## src/rtl/lemming_world.sv

```systemverilog
// Terrain/physics companion to the lemming walker FSM: tracks column, altitude
// and a per-column height map, and feeds ground/bump back to the walker.
module lemming_world #(
    parameter int WIDTH      = 16,
    parameter int DEPTH      = 7,
    localparam int XW        = $clog2(WIDTH),
    localparam int HW        = $clog2(DEPTH + 1),
    parameter logic [WIDTH*HW-1:0] INIT_MAP = {16{3'd3}},
    parameter int START_X    = 8,
    parameter int WALK_DIV   = 2,
    parameter int DIG_CYCLES = 4
) (
    input  logic          clk,
    input  logic          areset,
    input  logic          walk_left,
    input  logic          walk_right,
    input  logic          aaah,
    input  logic          digging,
    input  logic          map_we,
    input  logic [XW-1:0] map_addr,
    input  logic [HW-1:0] map_data,
    output logic          ground,
    output logic          bump_left,
    output logic          bump_right,
    output logic [XW-1:0] pos_x,
    output logic [HW-1:0] alt,
    output logic          lost
);

    localparam int SW = $clog2(WALK_DIV + 1);
    localparam int DW = $clog2(DIG_CYCLES + 1);

    logic [HW-1:0] h [WIDTH];
    logic [XW-1:0] x;
    logic [HW-1:0] a;
    logic [SW-1:0] step;
    logic [DW-1:0] dig;

    logic [HW-1:0] h_here;
    logic [HW-1:0] h_left;
    logic [HW-1:0] h_right;
    logic          walk_ok;
    logic [XW-1:0] x_n;
    logic [HW-1:0] a_n;
    logic [SW-1:0] step_n;
    logic [DW-1:0] dig_n;
    logic          dig_take;
    logic          wr_ok;
    logic [HW-1:0] wr_val;

    // Neighbour heights; off-map neighbours read as 0 and the edge bump covers them.
    always_comb begin
        h_here = h[x];
        if (x == XW'(0)) begin
            h_left = HW'(0);
        end else begin
            h_left = h[x - XW'(1)];
        end
        if (x == XW'(WIDTH - 1)) begin
            h_right = HW'(0);
        end else begin
            h_right = h[x + XW'(1)];
        end
    end

    assign ground     = (h_here != HW'(0)) && (a == h_here);
    assign bump_left  = (x == XW'(0)) || (h_left > a);
    assign bump_right = (x == XW'(WIDTH - 1)) || (h_right > a);
    assign lost       = (h_here == HW'(0)) && (a == HW'(0));
    assign pos_x      = x;
    assign alt        = a;

    assign walk_ok = (walk_left ^ walk_right) && ground &&
                     !(walk_left ? bump_left : bump_right);
    assign wr_ok   = map_we && (map_addr != x) &&
                     ({1'b0, map_addr} < (XW + 1)'(WIDTH));
    assign wr_val  = ({1'b0, map_data} > (HW + 1)'(DEPTH)) ? HW'(DEPTH) : map_data;

    // One action per cycle, aaah over digging over walking; counters clear when idle.
    always_comb begin
        x_n      = x;
        a_n      = a;
        step_n   = SW'(0);
        dig_n    = DW'(0);
        dig_take = 1'b0;
        if (aaah) begin
            if (!ground && (a > h_here)) begin
                a_n = a - HW'(1);
            end else begin
                a_n = a;
            end
        end else if (digging) begin
            if (ground && (dig == DW'(DIG_CYCLES - 1))) begin
                dig_take = 1'b1;
            end else if (ground) begin
                dig_n = dig + DW'(1);
            end else begin
                dig_n = DW'(0);
            end
        end else if (walk_ok) begin
            if (step == SW'(WALK_DIV - 1)) begin
                x_n = walk_left ? (x - XW'(1)) : (x + XW'(1));
            end else begin
                step_n = step + SW'(1);
            end
        end else begin
            step_n = SW'(0);
        end
    end

    // State and height map; writes to the lemming's own column never happen,
    // so a write and a dig can never target the same entry.
    always_ff @(posedge clk) begin
        if (areset) begin
            for (int i = 0; i < WIDTH; i++) begin
                h[i] <= INIT_MAP[i*HW +: HW];
            end
            x    <= XW'(START_X);
            a    <= INIT_MAP[START_X*HW +: HW];
            step <= SW'(0);
            dig  <= DW'(0);
        end else begin
            for (int i = 0; i < WIDTH; i++) begin
                if (wr_ok && (map_addr == XW'(i))) begin
                    h[i] <= wr_val;
                end else if (dig_take && (x == XW'(i))) begin
                    h[i] <= h[i] - HW'(1);
                end else begin
                    h[i] <= h[i];
                end
            end
            x    <= x_n;
            a    <= a_n;
            step <= step_n;
            dig  <= dig_n;
        end
    end

endmodule

```

## config.mk

```make
export PLATFORM = ihp-sg13g2
export DESIGN_NAME = lemming_world
export DESIGN_NICKNAME = d
export VERILOG_FILES = /design/src/rtl/lemming_world.sv
export SDC_FILE = /design/constraint.sdc
export NUM_CORES = 1
export LEC_CHECK = 0
export BUFFER_PORTS_ARGS = -buffer_cell sg13g2_buf_2
export CAP_MARGIN = 20
export CORE_ASPECT_RATIO = 1.25
export CORE_MARGIN = 25
export CORE_UTILIZATION = 35
export CTS_BUF_LIST = sg13g2_buf_16
export DETAILED_ROUTE_END_ITERATION = 12
export GPL_TIMING_DRIVEN = 1
export PLACE_DENSITY_LB_ADDON = 0.25
export SETUP_SLACK_MARGIN = 0.2
export SLEW_MARGIN = 40
export SYNTH_ARGS = -nofsm -noshare
export SYNTH_HDL_FRONTEND = slang
export SYNTH_SLANG_ARGS = --single-unit
```

## constraint.sdc

```tcl
create_clock -name clk -period 2.8 [get_ports clk]
set_input_delay 0.28 -clock clk [delete_from_list [all_inputs] [get_ports clk]]
set_output_delay 0.28 -clock clk [all_outputs]
set_load 0.005 [all_outputs]
```

==> results of run 1 <==
-- path summary, 6_finish.rpt --
check | slack, ns | endpoint | depth (start not counted) | start
min | 0.27 | dig[0] | 1 | dig[0]
max | 0.39 | h[6][2] | 13 | register
min reg2reg | 0.27 | dig[0] | 1 | dig[0]
max reg2reg | 0.39 | h[6][2] | 13 | register
-- worst max-delay path, stage by stage (launching register included) --
cell and delay (ns):
dfrbpq_1 0.40, buf_1 0.21, mux4_1 0.25, mux2_1 0.14
mux2_1 0.14, xnor2_1 0.10, a221oi_1 0.10, buf_2 0.14
and3_1 0.21, buf_1 0.18, nand2_1 0.10, nor4_1 0.14
o21ai_1 0.09, a21oi_1 0.08
-- through the flow --
| stage | area [µm²] | cells |
|---|---|---|
| final | 11200 | 766 |
| after floorplan | 10400 | 749 |
| after CTS | 11100 | 765 |
| after detailed placement | 10400 | 748 |
| after global placement | 10400 | 748 |
| after global routing | 11200 | 766 |
-- kinds of logic after synthesis --
group	share of synthesized area [%]
and+or+nand+nor	25.3
muxes	15.9
xor gates and xnor gates	4.22
AOI/OAI and AO/OA	15.2
DFF	31.4
other	0.0727
buffers and inverters	7.92
-- power by group through the flow --
stage | combinational [µW] | clock, µW | sequential [µW]
final | 122 | 1210 | 1200
after global placement | 117 | 0 | 1200
after CTS | 120 | 1230 | 1200
after detailed placement | 120 | 0 | 1210
after global routing | 135 | 1270 | 1200
after floorplan | 90.9 | 0 | 1200
-- placed cells by master, fill, tap and decap left out, drive strengths merged, types with 11 or more instances in the layout --
master   n
nand2   62
or3     11
buf     85
a21oi   39
and2    14
o21ai   51
mux2    33
a21o    18
dfrbpq  64
nand2b  23
tiehi   64
a221oi  19
nor2    75
or2     16
xnor2   11
xor2    18
a22oi   17
nor3    36
inv     34
nand3   19
mux4    26
-- per-layer routing --
layer   part of all wire, %  track usage [%]  vias up
Metal1                    -                -     2566
Metal5                0.025                0        -
Metal4                  4.5            0.117        2
Metal3                   43             10.2      169
Metal2                   52             16.9     2486
-- area by class of cell --
type / count / area, µm² / area share [%]
multi-input combinational: 519 / 6050 / 54.3
sequential: 64 / 3140 / 28.1
clock buffer: 17 / 771 / 6.92
timing repair buffer: 68 / 541 / 4.85
tie: 64 / 464 / 4.17
inverter: 34 / 185 / 1.66
-- flip-flops by register name, summed over array words and instances (netlist names), named ones only --
| name | flops |
|---|---|
| alt | 3 |
| dig | 3 |
| step | 2 |
| h | 48 |
| pos_x | 4 |
-- what timing repair did --
action                     CTS  global route
resized for setup            0             1
setup endpoints to repair    0            38
setup buffers                0             1
==> reports/summary.txt, run 1 <==
status: complete, but fails checks
violated checks: max-fanout violations
n_diodes: 0
logic gate share of total power: 4.8%
Pleak: 1.09 µW
port bufs: 24
minimum clock period: 2.41 ns
top cells by area, synth: dfrbpq_1 (31%), mux4_1 (9.9%), mux2_1 (6.0%)
max-slew violation count: 0
cell internal pwr: 2100 µW
post-synth top area cell: dfrbpq_1
Top FF cell, synth: dfrbpq_1
I/O pin cnt: 25
Cells after Synth: 686
Die X: 201 µm
row count: 49
Max IR drop VDD: 0.00319 V
drt total wl: 23600 µm
vias in the first global route: 5054
RSZ-0062 raised after global routing: false
WL Metal2: 12300 µm
Skew-Pair Late Insertion Delay: 0.22 ns
Hold Crit Class: reg -> reg
Core Area: 27800 µm²
CP endpoint kind: register
Worst-Margin Slew: 0.401 ns
nets@finish: 782
routed wl Metal3: 10200 µm
first-pass GRT wire length: 36000 µm
number of library cell types mapped by synthesis: 35
CTS clk-pin slew, worst paths: 0.02 ns
Residual DRC: 0
total gr overflow: 0
CP Launch Type: register
Max Cap Viol: 0
n_taps: 0
Cell Pwr Density: 227 nW/µm²
Seq pwr share: 47.4%
Longest Clk Path Bufs: 2
Worst Path Required: 2.89 ns
largest net degree at the start of global routing: 17
hold_buf cts: 0
H-tree depth: 4
Final setup viols: 0
area grow syn2layout: 11.7%
clock power share: 47.8%
Setup WS pre-CTS: 0.229 ns
crit-path max FO: 8
Worst EP arrival: 2.50 ns
Rel. slew slack: 84.0%
drt wl/cell: 30.8 µm
Starting Density: 35.9%
upper clock frequency limit: 414 MHz
initial drt markers: 326
vias per cell: 6.82
post-synth top area share: 31.4%
max-fanout violation count: 1
register area share after synthesis: 31.4%
PnR worst setup slack: 0.385 ns
crit path kind: reg -> reg
Metal4 WL: 1070 µm
CTS tree: done
share of cells above drive strength 1: 7.44%
CTS Buf Count: 17
GRT Total Usage: 6.66%
fill count: 1748
Fin Clk Skew: 0.00723 ns
full die area: 48000 µm²
post-layout power: 2530 µW
hold slack: 0.273 ns
CTS sink count: 64
syn avg cell area: 14.6 µm²
ANT nets after route: 0
final hold vios: 0
most frequent cell after synthesis: nor2_1
Util after Layout: 40.1%
Synth Register Bits: 64
crit share post-route: 86.2%
initial antenna violation count: 0
Sw Ratio: 16.8%
Synth Cell Area: 9990 µm²
Yosys warning count: 1
Post-synth top cells: nor2_1 (73), dfrbpq_1 (64), nand2_1 (61)
DPL Wire Length: 19000 µm
Net Sw Power: 424 µW
Routability Congestion: 0.480
Root Buffer: buf_16
Total Neg Setup Slack: 0 ns
total vias in the final route: 5223
Die Y: 239 µm
1st-pass router iterations: 5
(Power assumes the default switching activity.)
==> run 2: changes to the inputs <==
SETUP_SLACK_MARGIN = 0.5   (was 0.2)
SLEW_MARGIN = 20   (was 40)
==> run 2 against run 1 <==
Net effect:
- the run still ends with max-fanout violations unresolved
- sequential share of layout area decreased by 0.42 points
- register-to-register slack improved by 0.25 ns
- die area unchanged
- via count about the same
- power about the same
- clock skew increased by 0.0013 ns
- sequential power about the same
- maximum frequency increased by 11%
- hold slack about the same
- first-iteration DRC count increased by 2.5%
- sequential cell count unchanged
- largest cell class unchanged
- largest power group unchanged
==> reports/summary.txt, run 2 (same netlist as run 1, synthesis figures left out) <==
Core Area: 27800 µm² (unchanged)
vias in the first global route: 5058 (+0.079%)
nets@finish: 793 (+1.4%)
first-pass GRT wire length: 36000 µm (about the same)
vias per cell: 6.72 (-1.4%)
crit-path max FO: 8 (unchanged)
cell internal pwr: 2100 µW (about the same)
CP endpoint kind: register
Max Cap Viol: 0 (unchanged)
share of cells above drive strength 1: 10.2% (+2.7 points)
total vias in the final route: 5222 (-0.019%)
max FFs per register: 48 (unchanged)
hold slack: 0.273 ns (-0.000129 ns)
Cell Pwr Density: 223 nW/µm² (-1.5%)
initial antenna violation count: 0 (unchanged)
Residual DRC: 0 (unchanged)
full die area: 48000 µm² (unchanged)
max-fanout violation count: 1 (unchanged)
total gr overflow: 0 (unchanged)
Max IR drop VDD: 0.00359 V (+13%)
DPL Wire Length: 19000 µm (unchanged)
Sw Ratio: 16.8% (+0.030 points)
upper clock frequency limit: 462 MHz (+11%)
Layout Cell Area excl Fill: 11300 µm² (+1.6%)
RSZ-0062 raised after global routing: false
status: complete, but fails checks
Worst-Margin Slew: 0.393 ns (-0.00810 ns)
Pleak: 1.09 µW (-0.63%)
Longest Clk Path Bufs: 2 (unchanged)
Starting Density: 35.9% (unchanged)
drt wl/cell: 30.5 µm (-0.91%)
Critical R2R Launch: pos_x[0]
Root Buffer: buf_16
minimum clock period: 2.17 ns (-0.248 ns)
Final setup viols: 0 (unchanged)
1st-pass router iterations: 4 (-1)
logic gate share of total power: 4.9% (about the same)
R2R depth: 12 (-1)
clock power share: 47.8% (about the same)
CTS tree: done
row count: 49 (unchanged)
max-slew violation count: 0 (unchanged)
n_taps: 0 (unchanged)
DP Area: 10400 µm² (unchanged)
Hold Crit Class: reg -> reg
Die Y: 239 µm (unchanged)
port bufs: 24 (unchanged)
n_diodes: 0 (unchanged)
CP startpoint: pos_x[0]
Die X: 201 µm (unchanged)
Fin Clk Skew: 0.00856 ns (+0.00133 ns)
most frequent cells in the layout: nor2_1 (71), tiehi (64), dfrbpq_1 (61)
area grow syn2layout: 13.5%
largest net degree at the start of global routing: 17 (unchanged)
commonest non-fill, non-tap cell in the layout: nor2_1
CTS Buf Count: 17 (unchanged)
Routability Congestion: 0.480 (unchanged)
GRT Total Usage: 6.66% (about the same)
R2R setup slack: 0.63 ns (+0.25 ns)
crit path kind: reg -> reg
CP Launch Type: register
Util after Layout: 40.7% (+0.65 points)
Net Sw Power: 425 µW (+0.26%)
Worst EP arrival: 2.25 ns (-0.25 ns)
Skew-Pair Late Insertion Delay: 0.22 ns (about the same)
CTS sink count: 64 (unchanged)
CTS clk-pin slew, worst paths: 0.02 ns (about the same)
violated checks: max-fanout violations
I/O pin cnt: 25 (unchanged)
Seq pwr share: 47.3% (about the same)
Rel. slew slack: 84.3% (+0.32 points)
initial drt markers: 334 (+2.5%)
Worst Path Required: 2.88 ns (about the same)
crit share post-route: 77.4% (-8.9 points)
final hold vios: 0 (unchanged)
drt total wl: 23700 µm (+0.51%)
largest reg by FF count: h
H-tree depth: 4 (unchanged)
ANT nets after route: 0 (unchanged)
Total Neg Setup Slack: 0 ns (unchanged)
post-layout power: 2530 µW (about the same)
[run 2: how the worst min path moves through the flow]
stage | start | endpoint | slack, ns | cells after the start
floorplan | dig[0] | dig[0] | 0.25 | 1
global placement | dig[0] | dig[0] | 0.27 | 1
detailed placement | dig[0] | dig[0] | 0.27 | 1
CTS | digging | step[0] | 0.24 | 3
global route | digging | step[0] | 0.26 | 3
finish | dig[0] | dig[0] | 0.27 | 1
[run 2: metal layers]
metal / part of all wire [%] / routed length [µm] / global-route usage, % / vias up
Metal5: 0.0084 / 2 / 0 / -
Metal4: 5.2 / 1240 / 0.117 / 2
Metal3: 43 / 10200 / 10.2 / 176
Metal2: 52 / 12300 / 16.9 / 2455
Metal1: - / - / - / 2589
[run 2: critical path: stages (launching register included)]
cell	delay (ns)
dfrbpq_1	0.26
buf_2	0.20
buf_1	0.22
mux4_1	0.28
a21oi_1	0.12
o21ai_1	0.08
nor3_1	0.15
o21ai_1	0.11
nor3_1	0.12
a221oi_1	0.07
buf_2	0.14
or3_1	0.17
a21oi_1	0.10
[run 2: final cells by class]
cell class	instances	area (µm²)
Fill cell	1736	16500
Timing Repair Buffer	79	689
Inverter	34	185
Multi-Input combinational cell	519	6080
Sequential cell	64	3140
Tie cell	64	464
Clock buffer	17	771
[run 2: power groups by stage]
stage               combinational [µW]  sequential [µW]  clock (µW)
finish                             123             1200        1210
floorplan                         90.9             1200           0
global route                       136             1200        1270
detailed placement                 120             1210           0
global placement                   117             1200           0
CTS                                121             1200        1230
[run 2: stage by stage]
| stage | worst slack, ns | std cells |
|---|---|---|
| 5_1_grt | 0.501 | 777 |
| 3_5_place_dp | 0.229 | 748 |
| 6_report | 0.634 | 777 |
| 2_1_floorplan | 0.788 | 749 |
| 4_1_cts | 0.487 | 766 |
| 3_3_place_gp | 0.275 | 748 |
[run 2: repair_timing]
| item | in CTS | in global routing |
|---|---|---|
| hold buffers | 0 | 0 |
| setup endpoints to repair | 57 | 46 |
| gates resized for setup | 3 | 25 |
| setup buffers | 1 | 11 |
| pin swaps | 1 | 4 |
==> run 3: changes to the inputs <==
clock period = 2.1 ns   (was 2.8 ns; I/O delays follow)
==> run 3 against run 2 <==
Net effect:
- the flow still finishes with violations (max-fanout violations)
- sequential power grew 33%
- clock-buffer cell count is the same
- sequential share of layout area shrank 3.7 points
- design area grew 16%
- routed wire length grew 19%
- clock power grew 40%
- die area is the same
- combinational power grew 72%
- critical path type unchanged
==> reports/summary.txt, run 3 (same netlist as run 1, synthesis figures left out) <==
CP max-delay cell: mux4_1
minimum clock period: 2.07 ns (-0.101 ns)
ANT nets after route: 0 (unchanged)
Core Area: 27800 µm² (unchanged)
crit-path max FO: 6 (-2)
vias in the first global route: 5774 (+14%)
hold_buf cts: 0 (unchanged)
total gr overflow: 0 (unchanged)
first-pass GRT wire length: 42300 µm (+17%)
post-layout power: 3490 µW (+38%)
fill count: 1667 (-4.0%)
Residual DRC: 0 (unchanged)
CTS Buf Count: 17 (unchanged)
CTS tree: done
Worst Path Required: 2.20 ns (-0.68 ns)
Root Buffer: buf_16
Rel. slew slack: 84.7% (+0.32 points)
DPL Wire Length: 22300 µm (+18%)
full die area: 48000 µm² (unchanged)
most frequent cells in the layout: buf_1 (114), tiehi (64), nor2_1 (60), dfrbpq_1 (60), o21ai_1 (51)
area grow syn2layout: 31.3%
RSZ-0062 raised after global routing: true
row count: 49 (unchanged)
1st-pass router iterations: 4 (unchanged)
Layout Cell Area excl Fill: 13100 µm² (+16%)
R2R depth: 14 (+2)
Util after Layout: 47.1% (+6.4 points)
family with the most delay on the worst path: buffers and inverters
Max IR drop VDD: 0.00614 V (+71%)
Cell Pwr Density: 267 nW/µm² (+19%)
routed wl Metal3: 11700 µm (+15%)
Longest Clk Path Bufs: 2 (unchanged)
DP Area: 11200 µm² (+7.8%)
n_diodes: 0 (unchanged)
drt total wl: 28200 µm (+19%)
status: complete, but fails checks
Die X: 201 µm (unchanged)
critical path, cell by cell: buf_8 -> mux4_1 -> mux4_1 -> or2_1 -> a21o_1 -> a221oi_1 -> buf_2 -> buf_1 -> nand3_1 -> buf_8 -> buf_1 -> or3_1 -> a21o_1 -> nand2b_1
final hold vios: 0 (unchanged)
largest reg by FF count: h
initial antenna violation count: 0 (unchanged)
Metal4 WL: 2460 µm (+98%)
crit share post-route: 98.3% (+21 points)
nets@finish: 909 (+15%)
total vias in the final route: 5982 (+15%)
Max Cap Viol: 0 (unchanged)
Fin Clk Skew: 0.0120 ns (+0.00339 ns)
Routability Congestion: 0.525 (+9.4%)
Hold Crit Depth: 3 (+2)
CP max stage delay: 0.24 ns (-0.04 ns)
commonest non-fill, non-tap cell in the layout: buf_1
n_taps: 0 (unchanged)
drt wl/cell: 31.1 µm (+1.8%)
crit path kind: reg -> reg
Worst EP arrival: 2.17 ns (-0.08 ns)
Hold Crit Class: in -> reg
CTS clk-pin slew, worst paths: 0.02 ns (about the same)
Skew-Pair Late Insertion Delay: 0.22 ns (about the same)
CTS sink count: 64 (unchanged)
max FFs per register: 48 (unchanged)
port bufs: 24 (unchanged)
upper clock frequency limit: 484 MHz (+4.9%)
largest net degree at the start of global routing: 17 (unchanged)
hold slack: 0.214 ns (-0.0594 ns)
violated checks: max-fanout violations
Starting Density: 35.9% (unchanged)
HP Start: digging
CP Launch Type: register
Die Y: 239 µm (unchanged)
WL Metal2: 14100 µm (+14%)
H-tree depth: 4 (unchanged)
GRT Total Usage: 7.84% (+1.2 points)
initial drt markers: 453 (+36%)
max-slew violation count: 0 (unchanged)
Worst-Margin Slew: 0.385 ns (-0.00794 ns)
vias per cell: 6.59 (-2.0%)
Critical Path Stages: 14 (+2)
R2R setup slack: 0.03 ns (-0.60 ns)
share of cells above drive strength 1: 19.4% (+9.2 points)
Pleak: 1.00 µW (-7.7%)
Final setup viols: 0 (unchanged)
I/O pin cnt: 25 (unchanged)
r2r endpoint: h[1][2]
max-fanout violation count: 1 (unchanged)
CP endpoint kind: register
Buf+Inv Stages, Crit Path: 5 (+2)
hold path endpoint: step[0]
==> run 3: cell types whose count changed in the layout (fill, tap and decap cells not counted), moves of 13 or more <==
cell / before / now
buf_8: 2 / 31
nand2_2: 2 / 15
inv_1: 34 / 49
nand2_1: 60 / 47
buf_1: 40 / 114
==> run 3: repair_timing <==
action / in CTS / in global routing
hold endpoints to repair: 0 / 0
pin swaps: 42 / 33
cloned: 0 / 0
setup endpoints to repair: 66 / 68
setup buffers: 34 / 14
resized for setup: 62 / 47
==> run 3: worst max-delay path by stage <==
stage,end
5_1_grt,h[13][0]
2_1_floorplan,h[1][2]
4_1_cts,h[4][1]
3_5_place_dp,h[3][2]
6_report,h[1][2]
3_3_place_gp,h[11][2]
==> run 3: layout make-up <==
cell class              count  area [µm²]  share of cell area [%]
multi-input cells         519        6350                    48.4
flip-flops and latches     64        3140                    24.0
tie cells                  64         464                    3.54
repair buffers            195        2120                    16.2
clock buffers              17         771                    5.88
inverters                  34         185                    1.41
clock inverters            15        81.6                   0.623
==> run 3: per-stage QoR <==
stage | cells | setup WS, ns | TNS, ns
finish | 908 | 0.0348 | 0
detailed placement | 828 | -0.0129 | -0.0265
global placement | 828 | 0.0113 | 0
floorplan | 749 | 0.154 | 0
global route | 908 | -0.100 | -1.96
CTS | 894 | 0.0776 | 0
==> run 3: per-layer routing <==
metal,global-route usage [%],vias up,share of wire [%]
Metal5,0,-,0.0071
Metal4,0.803,2,8.7
Metal3,11.6,322,41
Metal2,19.8,2815,50
Metal1,-,2843,-
==> run 3: report_power, final <==
| group | switching, µW | internal, µW | total, µW |
|---|---|---|---|
| Sequential | 9.87 | 1580 | 1590 |
| Combinational | 126 | 85.4 | 212 |
| Clock | 507 | 1190 | 1700 |
==> run 3: worst min-delay path: stages <==
cell and delay (ns):
buf_2 0.07, nor4_1 0.04, and2_1 0.07
